**config.mk**
```make
export PLATFORM = ihp-sg13g2
export DESIGN_NAME = seq_pattern_monitor
export DESIGN_NICKNAME = d
export VERILOG_FILES = /design/src/rtl/seq_pattern_monitor.sv
export SDC_FILE = /design/constraint.sdc
export NUM_CORES = 1
export LEC_CHECK = 0
export ABC_AREA = 0
export CORE_UTILIZATION = 60
export DETAILED_ROUTE_END_ITERATION = 8
export DONT_BUFFER_PORTS = 1
export GPL_TIMING_DRIVEN = 0
export PLACE_DENSITY_LB_ADDON = 0.05
export SLEW_MARGIN = 20
export SYNTH_ARGS = -nofsm -noshare
export SYNTH_HDL_FRONTEND = slang
export SYNTH_SLANG_ARGS = --single-unit
```
**constraint.sdc**
```tcl
create_clock -name clk -period 1.4 [get_ports clk]
set_input_delay 0.28 -clock clk [delete_from_list [all_inputs] [get_ports clk]]
set_output_delay 0.28 -clock clk [all_outputs]
set_load 0.05 [all_outputs]
```
**src/rtl/seq_pattern_monitor.sv**
```systemverilog
// seq_pattern_monitor: locks onto the 000->001->010->111 cycle, flags illegal codes and broken steps, counts laps.
// Optional SEQ_MON_STICKY_EN adds err_clr/err_sticky.
module seq_pattern_monitor #(
  parameter logic [2:0] S0 = 3'b000,
  parameter logic [2:0] S1 = 3'b001,
  parameter logic [2:0] S2 = 3'b010,
  parameter logic [2:0] S3 = 3'b111,
  parameter int LOCK_CNT = 2,
  parameter int LAP_W = 8
) (
  input  logic             clk,
  input  logic             rst,
  input  logic             sample_valid,
  input  logic [2:0]       sample,
`ifdef SEQ_MON_STICKY_EN
  input  logic             err_clr,
  output logic             err_sticky,
`endif
  output logic             locked,
  output logic [2:0]       expected,
  output logic             illegal_pulse,
  output logic             err_pulse,
  output logic [7:0]       err_count,
  output logic             lap_pulse,
  output logic [LAP_W-1:0] lap_count
);
  localparam int GW = $clog2(LOCK_CNT + 1);
  localparam logic [GW-1:0] LC = GW'(LOCK_CNT);
  localparam logic [1:0] ST_SEARCH = 2'd0;
  localparam logic [1:0] ST_TRACK  = 2'd1;
  localparam logic [1:0] ST_LOCKED = 2'd2;
  logic [1:0]    r_st, w_st_n;
  logic [2:0]    r_prev, w_prev_n, r_exp, w_exp_n;
  logic [GW-1:0] r_gc, w_gc_n, w_gc_inc;
  logic          w_ill, w_err, w_lap, w_legal, w_trk;
  logic [7:0]    w_errc_n;
  function automatic logic [2:0] succ(input logic [2:0] x);
    return x == S0 ? S1 : x == S1 ? S2 : x == S2 ? S3 : S0;
  endfunction
  assign w_legal  = sample == S0 || sample == S1 || sample == S2 || sample == S3;
  assign w_trk    = r_st != ST_SEARCH;
  assign w_gc_inc = r_gc + GW'(1);
  always_comb begin
    w_st_n   = r_st;
    w_prev_n = r_prev;
    w_gc_n   = r_gc;
    w_exp_n  = r_exp;
    w_ill    = 1'b0;
    w_err    = 1'b0;
    w_lap    = 1'b0;
    if (sample_valid) begin
      if (!w_legal) begin
        w_ill    = 1'b1;
        w_err    = w_trk;
        w_st_n   = ST_SEARCH;
        w_prev_n = 3'b000;
        w_gc_n   = '0;
        w_exp_n  = 3'b000;
      end else if (w_trk && sample == r_exp) begin
        w_prev_n = sample;
        w_exp_n  = succ(sample);
        w_lap    = r_st == ST_LOCKED && r_prev == S3 && sample == S0;
        if (r_st == ST_TRACK) begin
          w_gc_n = w_gc_inc;
          w_st_n = w_gc_inc == LC ? ST_LOCKED : ST_TRACK;
        end
      end else begin
        // any legal code that is not the predicted successor restarts tracking from it
        w_err    = w_trk;
        w_st_n   = ST_TRACK;
        w_prev_n = sample;
        w_gc_n   = '0;
        w_exp_n  = succ(sample);
      end
    end
  end
`ifdef SEQ_MON_STICKY_EN
  assign w_errc_n = w_err ? (err_clr ? 8'd1 : err_count == 8'hFF ? err_count : err_count + 8'd1)
                          : (err_clr ? 8'd0 : err_count);
  always_ff @(posedge clk or posedge rst)
    if (rst) err_sticky <= 1'b0;
    else     err_sticky <= (w_err || w_ill) ? 1'b1 : err_clr ? 1'b0 : err_sticky;
`else
  assign w_errc_n = w_err && err_count != 8'hFF ? err_count + 8'd1 : err_count;
`endif
  always_ff @(posedge clk or posedge rst) begin
    if (rst) begin
      r_st          <= ST_SEARCH;
      r_prev        <= 3'b000;
      r_gc          <= '0;
      r_exp         <= 3'b000;
      illegal_pulse <= 1'b0;
      err_pulse     <= 1'b0;
      lap_pulse     <= 1'b0;
      err_count     <= 8'd0;
      lap_count     <= '0;
    end else begin
      r_st          <= w_st_n;
      r_prev        <= w_prev_n;
      r_gc          <= w_gc_n;
      r_exp         <= w_exp_n;
      illegal_pulse <= w_ill;
      err_pulse     <= w_err;
      lap_pulse     <= w_lap;
      err_count     <= w_errc_n;
      lap_count     <= w_lap ? lap_count + LAP_W'(1) : lap_count;
    end
  end
  assign locked   = r_st == ST_LOCKED;
  assign expected = r_exp;
endmodule

```
Word level (Yosys, flattened, before mapping)
Index checks and enable logic that the tools add are counted.
{"block": "classes", "add_sub_neg": 3, "mux": 20, "n_eq_ne": 10, "n_reduce_logical": 10}
{"operator": "$add 8x1->8 const B", "count": 2}
{"operator": "$mux 3", "count": 5}
{"operator": "$mux 2", "count": 7}
{"operator": "$mux 1", "count": 8}
{"operator": "$ne 8x8->1 const B", "count": 1}
{"operator": "$eq 3x3->1 const B", "count": 2}
{"operator": "$eq 2x2->1 const B", "count": 2}
{"operator": "$logic_and 1x1->1", "count": 4}
{"operator": "$eq 3x1->1 const B", "count": 1}
{"operator": "$eq 3x2->1 const B", "count": 1}
{"operator": "$eq 3x3->1", "count": 1}
{"operator": "$logic_not 3->1", "count": 1}
{"operator": "$logic_or 1x1->1", "count": 3}
{"operator": "$ne 3x2->1 const B", "count": 1}
{"operator": "$add 2x1->2 const B", "count": 1}
{"operator": "$eq 2x1->1 const B", "count": 1}
{"operator": "$reduce_and 2->1", "count": 1}
{"operator": "$reduce_bool 2->1", "count": 1}
{"block": "word_totals", "reg_bits": 29, "elab_cells": 52, "inputBits": 6, "out_inout_bits": 23}

Longest topological paths before layout
Gate-level depths: netlist of run 1.
{"block": "depth", "word_depth": 7, "mapped_depth": 7, "ltp_nobuf": 5}

Worst setup path before layout of run 1
No wires, ideal clock.
{"block": "synth_timing", "path_kind": "flip-flop to flip-flop", "startpoint": "reg r_exp[1] (netlist: expected[1])", "endpoint": "reg r_gc[0]", "path_buffers": 1, "setup_ns": 0.127, "slack_ns": 0.228, "arrival_time_ns": 1.045, "period_less_slack_ns": 1.172, "stages_incl_launch_ff": 7, "required_time_ns": 1.273, "cell_sequence": "dfrbpq_1 > xnor2_1 > nand3_1 > or2_1 > buf_2 > or4_1 > o21ai_1"}
{"block": "synth_between", "elab_chain_cells": 4, "word_cells_on_any_way": 6, "classes_between": "2 x eq/ne; 2 x mux; 2 x reduce/logical"}
{"item": "from (decl)", "line": "33", "text": "logic [2:0] r_prev, w_prev_n, r_exp, w_exp_n;"}
{"item": "from (signal assigned)", "line": "101", "text": "r_exp <= w_exp_n;"}
{"item": "$eq 3x3->1 *", "line": "59", "text": "end else if (w_trk && sample == r_exp) begin"}
{"item": "$logic_and 1x1->1 *", "line": "59"}
{"item": "$ne 3x2->1 (no source line) / $mux 2 (equally long branches)"}
{"item": "$reduce_and 2->1 (no source line) / $mux 2 (equally long branches)"}
{"item": "to (signal assigned)", "line": "100", "text": "r_gc <= w_gc_n;"}
{"item": "to (decl)", "line": "34", "text": "logic [GW-1:0] r_gc, w_gc_n, w_gc_inc;"}
Mark *: on every way between the ends. The rest lies on a longest branch, timed or not.
A chain may end at the register's enable or synchronous reset.

Worst setup path in the final report of run 1
{"block": "layout_timing", "startpoint": "reg r_st[1]", "endpoint": "reg lap_count[4]"}
{"block": "layout_between", "elab_chain_cells": 6, "word_cells_on_any_way": 8, "classes_between": "1 x eq/ne; 3 x mux; 4 x reduce/logical"}
{"item": "from (decl)", "line": "32", "text": "logic [1:0] r_st, w_st_n;"}
{"item": "from (signal assigned)", "line": "98", "text": "r_st <= w_st_n;"}
{"item": "$eq 2x2->1", "line": "62", "text": "w_lap = r_st == ST_LOCKED && r_prev == S3 && sample == S0;"}
{"item": "$logic_and 1x1->1 (2 in series)", "line": "62"}
{"item": "$mux 1 *", "line": "59"}
{"item": "$mux 1 *", "line": "52", "text": "if (!w_legal) begin"}
{"item": "$mux 1 *", "line": "51", "text": "if (sample_valid) begin"}
{"item": "to (signal assigned)", "line": "106", "text": "lap_count <= w_lap ? lap_count + LAP_W'(1) : lap_count;"}
{"item": "to (decl)", "line": "25", "text": "output logic [LAP_W-1:0] lap_count"}
Marked as above.

==> metrics.log, run 1 <==
[metrics] Routed Antenna Nets: 0
[metrics] Longest Clk Path Bufs: 2
[metrics] pin count of the biggest net entering global routing: 9
[metrics] row count: 16
[metrics] TritonCTS Buffers: 9
[metrics] area post-placement: 2569 sq um
[metrics] arrival time of the worst setup path: 1390 ps
[metrics] Max IR drop VDD: 3.659 mV
[metrics] Vias/cell: 6.411
[metrics] main flop type after synthesis: sg13g2_dfrbpq_1
[metrics] result of the run: completed
[metrics] Max-Slew Margin vs Limit: 87.31%
[metrics] synthesized instance count: 132
[metrics] slowest library cell on the worst path: sg13g2_and4_1
[metrics] Period Utilization, post-route: 92.28%
[metrics] clock tree from TritonCTS: built
[metrics] CP dominant cell by count: sg13g2_buf_8
[metrics] cell area after layout: 2674 sq um
[metrics] fraction of layout instances using a drive strength above 1: 13.91%
[metrics] boundary pin count: 29
[metrics] vias in the first global route: 995
[metrics] logic depth of the worst path, buffers included: 8
[metrics] simple-gate portion of the synthesized area: 20.75%
[metrics] share of the synthesized area in compound gates (AO/OA/AOI/OAI): 5.980%
[metrics] dominant combinational cell family by area after synthesis: simple AND/OR/NAND/NOR gates
[metrics] hold buffer count at CTS: 0
[metrics] initial core utilization: 64.74%
[metrics] H-tree levels: 3
[metrics] number of nets in the synthesized netlist: 138
[metrics] max cap viols: 0
[metrics] endpoint type of the worst setup path: flop
[metrics] CTS clk-pin slew, worst paths: 50 ps
[metrics] Post-Route WL: 3903 um
[metrics] largest fanout on the critical path: 8
[metrics] remaining global-route overflow: 0
[metrics] number of remaining DRC errors: 0
[metrics] Worst setup SP type: flop
[metrics] routed length per placed instance: 25.85 um
[metrics] Max stage delay on crit path: 210 ps
[metrics] path category of the worst min-delay check: in2reg
[metrics] average cell area after synthesis: 19.08 sq um
[metrics] NumNets Final: 156
[metrics] overall die height: 99.79 um
[metrics] final design utilization: 68.75%
[metrics] CP top delay family: simple AND/OR/NAND/NOR gates
[metrics] routed vias: 968
[metrics] floorplan die width: 99.79 um
[metrics] initial antenna violation count: 0
[metrics] path type of the worst setup path: reg2reg
[metrics] xor-xnor portion of the synthesized cell area: 10.95%
[metrics] DP Wirelength: 2956 um
[metrics] register bit count reported by yosys: 29
[metrics] pin slew with the least headroom to its limit: 318.3 ps
[metrics] final setup TNS: 0 ps
[metrics] number of max-fanout violations in the final report: 0
[metrics] leakage power total: 0.08997 uW
[metrics] GRT Resource Usage Total: 6.124%
[metrics] Req. time, crit path: 1500 ps
[metrics] final slew viol count: 0
[metrics] clock insertion delay at the later pin of the skew report: 230 ps
[metrics] crit path time final: 1292 ps
[metrics] Synth Warn #: 1
[metrics] proportion of synthesized area in mux cells: 1.441%
[metrics] I/O Buffers: 0
[metrics] Post-Synthesis Cell Area: 2518 sq um
[metrics] FMAX: 774.1 MHz
[metrics] instance count along the most critical hold path: 2
[metrics] tapcell count: 0
[metrics] count of cell types in the netlist: 26
[metrics] count of endpoints failing hold in the final timing report: 0
[metrics] Pwr per Cell Area: 726.6 nW/um^2
[metrics] combined buffer and inverter count along the critical path: 3
[metrics] wire length of the first global-routing pass: 6170 um
[metrics] CTS root buffer: sg13g2_buf_2
[metrics] 1st-pass router iterations: 4
[metrics] Total Die Area: 9957 sq um
[metrics] DR iter-0 viols: 42
[metrics] gp weighted congestion: 0.4853
[metrics] ant diodes: 0
[metrics] core box area: 3890 sq um
[metrics] sequential cell area fraction in the yosys report: 56.41%
[metrics] number of setup violations in the final report: 0
[metrics] chain of cells forming the critical path: buf_8 > buf_2 > nand2b_2 > nor4_2 > and4_1 > buf_8 > nand4_1 > xnor2_1
[metrics] Syn-to-layout area delta: 6.196%
[metrics] length in cells of the worst reg-to-reg path: 8
[metrics] clock tree skew after final layout: 5.789 ps
[metrics] clock sink total: 29
[metrics] unrepaired setup endpoints after global routing: false
[stage by stage]
step                power [uW]  setup slack, ps  std cells  hold slack (ps)
global placement          1633            132.5        132            277.8
finish                    1943            108.1        151            151.6
detailed placement        1651            42.44        139            288.6
global route              2028            19.92        151            110.8
floorplan                 1596            227.9        132            267.4
CTS                       1960            12.36        151            138.1
[kinds of logic (layout without fill, tap and decap cells)]
family / Yosys count / after routing
buf+inv: 13 / 32
xor+xnor: 19 / 19
compound gates: 15 / 15
simple gates: 54 / 54
flops: 29 / 29
mux: 2 / 2
[synthesized netlist by cell type (all sizes together) (3+ instances only)]
cell type	number	area (sq um)
xor2	3	43.55
o21ai	8	72.58
a21oi	3	27.22
inv	9	48.99
nor2	8	61.69
nor4	5	76.20
nor3	7	63.50
dfrbpq	29	1421
a21o	4	50.80
nand3	8	72.58
xnor2	16	232.2
nand4	4	43.55
and4	3	45.36
nand2	13	94.35
buf	4	63.50
[cell usage in the layout, fill, tap and decap left out, drive strengths merged]
cell type,instances
dfrbpq,29
buf,20
xnor2,16
nand2,13
inv,12
nand3,8
o21ai,8
nor2,8
nor3,7
nor4,5
nand4,4
a21o,4
a21oi,3
xor2,3
and4,3
mux2,2
and2,2
nand2b,2
or2,1
or4,1
[worst register-to-register path: cells and delay by family (launching register included)]
| kind | cells | stage delay (ps) |
|---|---|---|
| xor+xnor | 1 | 120 |
| buf+inv | 3 | 280 |
| flops | 1 | 200 |
| simple gates | 4 | 570 |
[worst paths after layout]
path,from,end,slack (ps)
worst min register to register,r_prev[1],r_prev[1],300
max in group asynchronous,rst,lap_count[3],540
worst min-delay path,sample[1],expected[2],150
min in group asynchronous,rst,err_pulse,320
worst max register to register,r_st[1],lap_count[4],110
worst max-delay path,r_st[1],lap_count[4],110
[state kept, by name, indices dropped and copies added (netlist names)]
signal and flops:
err_count 8, err_pulse 1, expected 3, illegal_pulse 1, lap_count 8, lap_pulse 1
r_gc 2, r_prev 3, r_st 2
[layout make-up]
class | count | area, sq um
Sequential cell | 29 | 1426
Fill cell | 182 | 1216
Multi-Input combinational cell | 90 | 985.2
Clock buffer | 9 | 81.65
Buffer | 4 | 63.50
Timing Repair Buffer | 7 | 52.62
Inverter | 9 | 48.99
Clock inverter | 3 | 16.33
[timing repair]
action | CTS | global route
endpoints found under the hold margin | 0 | 0
gates resized for setup | 0 | 4
setup buffers | 0 | 0
setup endpoints to repair | 0 | 4
[metal layers]
layer | global-route usage (%) | wire length, um
Metal5 | 0 | 0
Metal4 | 0.3005 | 201
Metal3 | 9.879 | 1769
Metal2 | 14.97 | 1932
[report_power, final]
| group | internal (uW) | switching [uW] |
|---|---|---|
| sequential | 1260 | 221 |
| clock | 132 | 178 |
| combinational | 73.0 | 78.7 |
Power figures use the tool's default switching activity.
==> run 2: changes to the inputs <==
CORE_UTILIZATION = 57   (was 60)
==> metrics.log, run 2 (same netlist as run 1, synthesis figures left out) <==
[metrics] FMAX: 777.8 MHz (was 774.1 MHz)
[metrics] overall die height: 101.5 um (was 99.79 um)
[metrics] Routed Antenna Nets: 0 (unchanged)
[metrics] Max IR drop VDD: 4.205 mV (was 3.659 mV)
[metrics] most crowded layer after global routing: Metal2 (unchanged)
[metrics] clock sink total: 29 (unchanged)
[metrics] routed length per placed instance: 26.22 um (was 25.85 um)
[metrics] boundary pin count: 29 (unchanged)
[metrics] Syn-to-layout area delta: 7.061% (was 6.196%)
[metrics] Switching Power: 489.1 uW (was 477.6 uW)
[metrics] result of the run: completed (unchanged)
[metrics] unrepaired setup endpoints after global routing: false (unchanged)
[metrics] fraction of layout instances using a drive strength above 1: 15.13% (was 13.91%)
[metrics] most frequent cells in the layout: 26 x sg13g2_dfrbpq_1, 16 x sg13g2_xnor2_1, 13 x sg13g2_nand2_1, 12 x sg13g2_inv_1, 11 x sg13g2_buf_2 (unchanged)
[metrics] Global Route Metal2 Usage: 14.80% (was 14.97%)
[metrics] Req. time, crit path: 1490 ps (was 1500 ps)
[metrics] share of power burned in combinational logic: 8.4% (was 7.8%)
[metrics] ant diodes: 0 (unchanged)
[metrics] Post-Route WL: 3985 um (was 3903 um)
[metrics] vias in the first global route: 979 (was 995)
[metrics] initial core utilization: 59.60% (was 64.74%)
[metrics] Worst setup SP type: flop (unchanged)
[metrics] clock insertion delay at the later pin of the skew report: 230 ps (about the same)
[metrics] NumNets Final: 157 (was 156)
[metrics] clock tree skew after final layout: 8.160 ps (was 5.789 ps)
[metrics] most common library cell in the layout ignoring fill and taps: sg13g2_dfrbpq_1 (unchanged)
[metrics] Top Registers: err_count x8, lap_count x8 (unchanged)
[metrics] Cell Count, Final, Fillers Out: 152 (was 151)
[metrics] switching part of the total power: 24.90% (was 24.58%)
[metrics] count of endpoints failing hold in the final timing report: 0 (unchanged)
[metrics] core box area: 4226 sq um (was 3890 sq um)
[metrics] Longest Clk Path Bufs: 2 (unchanged)
[metrics] CTS clk-pin slew, worst paths: 50 ps (about the same)
[metrics] path category of the worst min-delay check: in2reg (unchanged)
[metrics] CTS root buffer: sg13g2_buf_2 (unchanged)
[metrics] sequential fraction of design power: 75.6% (was 76.3%)
[metrics] Power Total: 1964 uW (was 1943 uW)
[metrics] number of max-fanout violations in the final report: 0 (unchanged)
[metrics] number of setup violations in the final report: 0 (unchanged)
[metrics] TritonCTS Buffers: 9 (unchanged)
[metrics] gp weighted congestion: 0.4879 (was 0.4853)
[metrics] routed vias: 967 (was 968)
[metrics] endpoint type of the worst setup path: flop (unchanged)
[metrics] Period Utilization, post-route: 91.84% (was 92.28%)
[metrics] fill cell total of the finished layout: 209 (was 182)
[metrics] pin count of the biggest net entering global routing: 9 (unchanged)
[metrics] I/O Buffers: 0 (unchanged)
[metrics] 1st-pass router iterations: 4 (unchanged)
[metrics] Vias/cell: 6.362 (was 6.411)
[metrics] path type of the worst setup path: reg2reg (unchanged)
[metrics] final setup TNS: 0 ps (unchanged)
[metrics] Total Die Area: 10,300 sq um (was 9957 sq um)
[metrics] number of placed instances with taps included: 139 (unchanged)
[metrics] internal power component: 1475 uW (was 1466 uW)
[metrics] arrival time of the worst setup path: 1380 ps (was 1390 ps)
[metrics] final slew viol count: 0 (unchanged)
[metrics] H-tree levels: 3 (unchanged)
[metrics] Max-Slew Margin vs Limit: 88.15% (was 87.31%)
[metrics] floorplan die width: 101.5 um (was 99.79 um)
[metrics] Metal4 track utilization from global routing: 0% (was 0.3005%)
[metrics] row count: 17 (was 16)
[metrics] DP Wirelength: 2965 um (was 2956 um)
[metrics] wire length of the first global-routing pass: 6400 um (was 6170 um)
[metrics] clock tree from TritonCTS: built (unchanged)
[metrics] hold buffer count at CTS: 0 (unchanged)
[metrics] leakage power total: 0.1089 uW (was 0.08997 uW)
[metrics] initial antenna violation count: 0 (unchanged)
[metrics] GR Layer Usage Metal3: 9.429% (was 9.879%)
[metrics] Clock Power Share: 16.0% (was 15.9%)
[metrics] Pwr per Cell Area: 728.5 nW/um^2 (was 726.6 nW/um^2)
[metrics] number of remaining DRC errors: 0 (unchanged)
[metrics] DR iter-0 viols: 58 (was 42)
[metrics] tapcell count: 0 (unchanged)
[metrics] max cap viols: 0 (unchanged)
[metrics] largest fanout on the critical path: 4 (was 8)
[metrics] crit path time final: 1286 ps (was 1292 ps)
[metrics] GRT Resource Usage Total: 5.877% (was 6.124%)
[metrics] pin slew with the least headroom to its limit: 297.2 ps (was 318.3 ps)
[metrics] remaining global-route overflow: 0 (unchanged)
## run 2: timing repair
action,in CTS,in global routing
setup buffers,0,1
endpoints found under the setup margin,0,6
gates resized for setup,0,5
## run 2: cell type report
class                           instances  area (sq um)  area share [%]
Buffer                                  4         63.50           2.355
Clock buffer                            9         81.65           3.028
Clock inverter                          3         16.33          0.6057
Inverter                                9         48.99           1.817
Multi-Input combinational cell         90         992.5           36.81
Sequential cell                        29          1426           52.89
Timing Repair Buffer                    8         67.13           2.490
## run 2: critical path: stages, from the launching register on
cell	delay, ps
sg13g2_dfrbpq_1	370
sg13g2_nand3_1	170
sg13g2_buf_4	120
sg13g2_nor4_2	200
sg13g2_nor3_2	100
sg13g2_nand4_1	80
sg13g2_xnor2_1	110
## run 2: power groups by stage
stage	Clock (uW)	Combinational (uW)	Sequential, uW
finish	315	164	1490
detailed placement	0	149	1500
floorplan	0	124	1470
global route	363	185	1500
CTS	327	152	1490
global placement	0	139	1490
## run 2: layer usage
| layer | part of all wire (%) | routed length, um | vias up |
|---|---|---|---|
| Metal2 | 50 | 1998 | 428 |
| Metal5 | 0.025 | 1 | - |
| Metal3 | 47 | 1869 | 25 |
| Metal4 | 2.9 | 115 | 2 |
| Metal1 | - | - | 512 |
## run 2: path summary, 6_finish.rpt
kind	start	end	slack [ps]	cells past startpoint
worst max-delay path	err_count[1]	err_count[5]	110	6
worst min-delay path	sample[1]	expected[2]	160	2
worst max register to register	err_count[1]	err_count[5]	110	6
worst min register to register	r_prev[0]	r_prev[0]	300	2
max in group asynchronous	rst	err_count[5]	610	4
min in group asynchronous	rst	r_st[1]	340	2
## run 2: through the flow
step	hold WS [ps]	worst slack (ps)	util, %	instance area [sq um]
finish	155.8	114.3	63.80	2696
global placement	279.6	129.5	59.60	2518
detailed placement	286.0	77.62	60.80	2569
CTS	142.8	56.08	63.12	2667
global route	119.1	12.45	63.80	2696
floorplan	267.4	227.9	-	2518
==> run 3: changes to the inputs <==
ABC_AREA = 1   (was 0)
clock period = 1.43 ns   (was 1.4 ns; I/O delays follow)
==> metrics.log, run 3 <==
[metrics] initial antenna violation count: 0 (unchanged)
[metrics] internal power component: 1248 uW (was 1475 uW)
[metrics] setup ws final: 91.26 ps (was 114.3 ps)
[metrics] floorplan die width: 103.0 um (was 101.5 um)
[metrics] DR iter-0 viols: 65 (was 58)
[metrics] hold buffer count at CTS: 0 (unchanged)
[metrics] fill cell total of the finished layout: 215 (was 209)
[metrics] tapcell count: 0 (unchanged)
[metrics] number of remaining DRC errors: 0 (unchanged)
[metrics] setup slack of the most critical reg-to-reg path: 90 ps (was 110 ps)
[metrics] Worst setup startpoint: r_st[1] (was err_count[1])
[metrics] area post-placement: 2696 sq um (was 2569 sq um)
[metrics] sequential fraction of design power: 74.2% (was 75.6%)
[metrics] leakage power total: 0.1045 uW (was 0.1089 uW)
[metrics] most common library cell in the layout ignoring fill and taps: sg13g2_nand2_1 (was sg13g2_dfrbpq_1)
[metrics] worst reg2reg endpoint: lap_count[4] (was err_count[5])
[metrics] leading cell types by count after synthesis: 29 x sg13g2_dfrbpq_1, 29 x sg13g2_nand2_1, 24 x sg13g2_inv_1 (was 29 x sg13g2_dfrbpq_1, 16 x sg13g2_xnor2_1, 13 x sg13g2_nand2_1)
[metrics] boundary pin count: 29 (unchanged)
[metrics] CTS root buffer: sg13g2_buf_2 (unchanged)
[metrics] switching part of the total power: 17.64% (was 24.90%)
[metrics] pin slew with the least headroom to its limit: 298.1 ps (was 297.2 ps)
[metrics] Syn-to-layout area delta: 9.491% (was 7.061%)
[metrics] Top Registers: err_count x8, lap_count x8 (unchanged)
[metrics] Req. time, crit path: 1550 ps (was 1490 ps)
[metrics] synthesized instance count: 173 (was 132)
[metrics] final slew viol count: 0 (unchanged)
[metrics] number of nets in the synthesized netlist: 179 (was 138)
[metrics] length in cells of the worst reg-to-reg path: 9 (was 6)
[metrics] clock tree skew after final layout: 12.50 ps (was 8.160 ps)
[metrics] Setup WS pre-CTS: -201.5 ps (was 77.62 ps)
[metrics] remaining global-route overflow: 0 (unchanged)
[metrics] final design utilization: 66.42% (was 63.80%)
[metrics] clock insertion delay at the later pin of the skew report: 240 ps (was 230 ps)
[metrics] max cap viols: 0 (unchanged)
[metrics] Period Utilization, post-route: 93.62% (was 91.84%)
[metrics] Worst setup SP type: flop (unchanged)
[metrics] number of setup violations in the final report: 0 (unchanged)
[metrics] FMAX: 747.0 MHz (was 777.8 MHz)
[metrics] DP Wirelength: 3305 um (was 2965 um)
[metrics] routed length per placed instance: 21.81 um (was 26.22 um)
[metrics] Max-Slew Margin vs Limit: 88.11% (was 88.15%)
[metrics] I/O Buffers: 0 (unchanged)
[metrics] register bit count reported by yosys: 29 (unchanged)
[metrics] Longest Clk Path Bufs: 2 (unchanged)
[metrics] instance count along the most critical hold path: 2 (unchanged)
[metrics] TritonCTS Buffers: 9 (unchanged)
[metrics] cell types with the largest area share after synthesis: sg13g2_dfrbpq_1 54%, sg13g2_nand2_1 8.0%, sg13g2_nand3_1 5.2%, sg13g2_inv_1 5.0%, sg13g2_nor2b_1 4.8% (was sg13g2_dfrbpq_1 56%, sg13g2_xnor2_1 9.2%, sg13g2_nand2_1 3.7%, sg13g2_nand3_1 2.9%, sg13g2_o21ai_1 2.9%)
[metrics] routed vias: 1,171 (was 967)
[metrics] pin count of the biggest net entering global routing: 9 (unchanged)
[metrics] wire length of the first global-routing pass: 7200 um (was 6400 um)
[metrics] initial core utilization: 60.66% (was 59.60%)
[metrics] slowest library cell on the worst path: sg13g2_nor2_2 (was sg13g2_dfrbpq_1)
[metrics] hold path startpoint: sample[1] (unchanged)
[metrics] gp weighted congestion: 0.4868 (was 0.4879)
[metrics] arrival time of the worst setup path: 1460 ps (was 1380 ps)
[metrics] Clock Power Share: 20.6% (was 16.0%)
[metrics] row count: 17 (unchanged)
[metrics] average cell area after synthesis: 15.25 sq um (was 19.08 sq um)
[metrics] core box area: 4349 sq um (was 4226 sq um)
[metrics] result of the run: completed (unchanged)
[metrics] NumNets Final: 207 (was 157)
[metrics] GRT Resource Usage Total: 6.346% (was 5.877%)
[metrics] Pwr per Cell Area: 524.6 nW/um^2 (was 728.5 nW/um^2)
[metrics] sequential cell area fraction in the yosys report: 53.85% (was 56.41%)
[metrics] Switching Power: 267.2 uW (was 489.1 uW)
[metrics] endpoint type of the worst setup path: flop (unchanged)
[metrics] number of max-fanout violations in the final report: 0 (unchanged)
[metrics] count of cell types in the netlist: 19 (was 26)
[metrics] share of power burned in combinational logic: 5.2% (was 8.4%)
[metrics] clock tree from TritonCTS: built (unchanged)
[metrics] Post-Route WL: 4406 um (was 3985 um)
[metrics] ant diodes: 0 (unchanged)
[metrics] endpoint of the worst hold path: r_prev[1] (was expected[2])
[metrics] post-synth top area cell: sg13g2_dfrbpq_1 (unchanged)
[metrics] path category of the worst min-delay check: in2reg (unchanged)
[metrics] chain of cells forming the critical path: inv_1 > nor2_2 > nand3_1 > nor3_2 > nand2_2 > buf_2 > inv_2 > nand2_1 > xnor2_1 (was nand3_1 > buf_4 > nor4_2 > nor3_2 > nand4_1 > xnor2_1)
[metrics] Routed Antenna Nets: 0 (unchanged)
[metrics] worst r2r src: r_st[1] (was err_count[1])
[metrics] most frequent cells in the layout: 29 x sg13g2_nand2_1, 26 x sg13g2_inv_1, 23 x sg13g2_dfrbpq_1, 16 x sg13g2_buf_1 (was 26 x sg13g2_dfrbpq_1, 16 x sg13g2_xnor2_1, 13 x sg13g2_nand2_1, 12 x sg13g2_inv_1, 11 x sg13g2_buf_2)
[metrics] overall die height: 103.0 um (was 101.5 um)
[metrics] largest fanout on the critical path: 8 (was 4)
[metrics] number of placed instances with taps included: 181 (was 139)
[metrics] Post-Synthesis Cell Area: 2638 sq um (was 2518 sq um)
[metrics] main flop type after synthesis: sg13g2_dfrbpq_1 (unchanged)
[metrics] Total Die Area: 10,620 sq um (was 10,300 sq um)
[metrics] clock sink total: 29 (unchanged)
[metrics] path type of the worst setup path: reg2reg (unchanged)
[metrics] cell area after layout: 2889 sq um (was 2696 sq um)
[metrics] hold slack: 148.6 ps (was 155.8 ps)
[metrics] 1st-pass router iterations: 4 (unchanged)
[metrics] Vias/cell: 5.797 (was 6.362)
[metrics] Max IR drop VDD: 3.407 mV (was 4.205 mV)
[metrics] vias in the first global route: 1,148 (was 979)
[metrics] fraction of layout instances using a drive strength above 1: 12.38% (was 15.13%)
[metrics] count of endpoints failing hold in the final timing report: 0 (unchanged)
[metrics] H-tree levels: 3 (unchanged)
[metrics] Cell Count, Final, Fillers Out: 202 (was 152)
[metrics] Synth Warn #: 1 (unchanged)
[metrics] CTS clk-pin slew, worst paths: 50 ps (about the same)
[metrics] crit path time final: 1339 ps (was 1286 ps)
[metrics] Max stage delay on crit path: 220 ps (was 370 ps)
[metrics] Yosys top cell area share: 53.85% (was 56.41%)
[run 3: changes by cell type after synthesis, sizes merged, moves of 3 or more]
cell and change:
a21o -4, and4 -3, inv +15, nand2 +17
nand3 +7, nand4 -3, nor2 +10, nor2b +14
nor3 +3, nor4 -5, xnor2 -10, xor2 +3
[run 3: power groups by stage]
stage	Combinational [uW]	Sequential (uW)	Clock, uW
floorplan	57.0	1130	0
CTS	77.8	1120	323
detailed placement	77.4	1140	0
global route	90.6	1120	365
global placement	68.8	1140	0
finish	79.0	1120	312
[run 3: timing repair]
item                       CTS  global route
setup endpoints to repair   16            10
resized for setup            6             5
setup buffers                2             7
pin swaps                    1             8
[run 3: cells by family after synthesis]
| logic type | synth area share (%) |
|---|---|
| and+or+nand+nor | 28.89 |
| DFF | 53.85 |
| buffers and inverters | 5.502 |
| AOI/OAI and AO/OA | 5.158 |
| xor gates and xnor gates | 6.602 |
[run 3: how the worst max path moves through the flow]
| stage | end | slack [ps] | cells after the start |
|---|---|---|---|
| 6_report | lap_count[4] | 90 | 9 |
| 5_1_grt | err_count[3] | -20 | 7 |
| 4_1_cts | lap_count[4] | -4 | 9 |
| 3_5_place_dp | lap_count[4] | -200 | 9 |
| 3_3_place_gp | lap_count[4] | -160 | 8 |
| 2_1_floorplan | lap_count[4] | 80 | 8 |
[run 3: layout make-up]
| type | count | area [sq um] | area share [%] |
|---|---|---|---|
| Buffer | 2 | 14.52 | 0.5025 |
| Clock buffer | 9 | 81.65 | 2.827 |
| Clock inverter | 3 | 16.33 | 0.5653 |
| Inverter | 24 | 132.5 | 4.585 |
| Multi-Input combinational cell | 118 | 1083 | 37.50 |
| Sequential cell | 29 | 1432 | 49.56 |
| Timing Repair Buffer | 17 | 128.8 | 4.460 |
[run 3: stage by stage]
step	power (uW)	TNS [ps]
floorplan	1188	0
global placement	1204	-709.1
detailed placement	1213	-1523
CTS	1524	-3.585
global route	1579	-26.59
finish	1515	0
[run 3: worst max-delay path, delay by kind of cell, from the launching register on]
family                 cells  cell delay [ps]
XOR/XNOR                   1               90
AND/OR/NAND/NOR            5              700
flip-flops                 1              200
buffers and inverters      3              250
[run 3: routing by layer]
layer | wire length, um | track usage (%) | up-vias
Metal1 | - | - | 626
Metal2 | 2388 | 15.80 | 527
Metal3 | 1968 | 10.29 | 18
Metal4 | 48 | 0 | 0
Metal5 | 0 | 0 | -
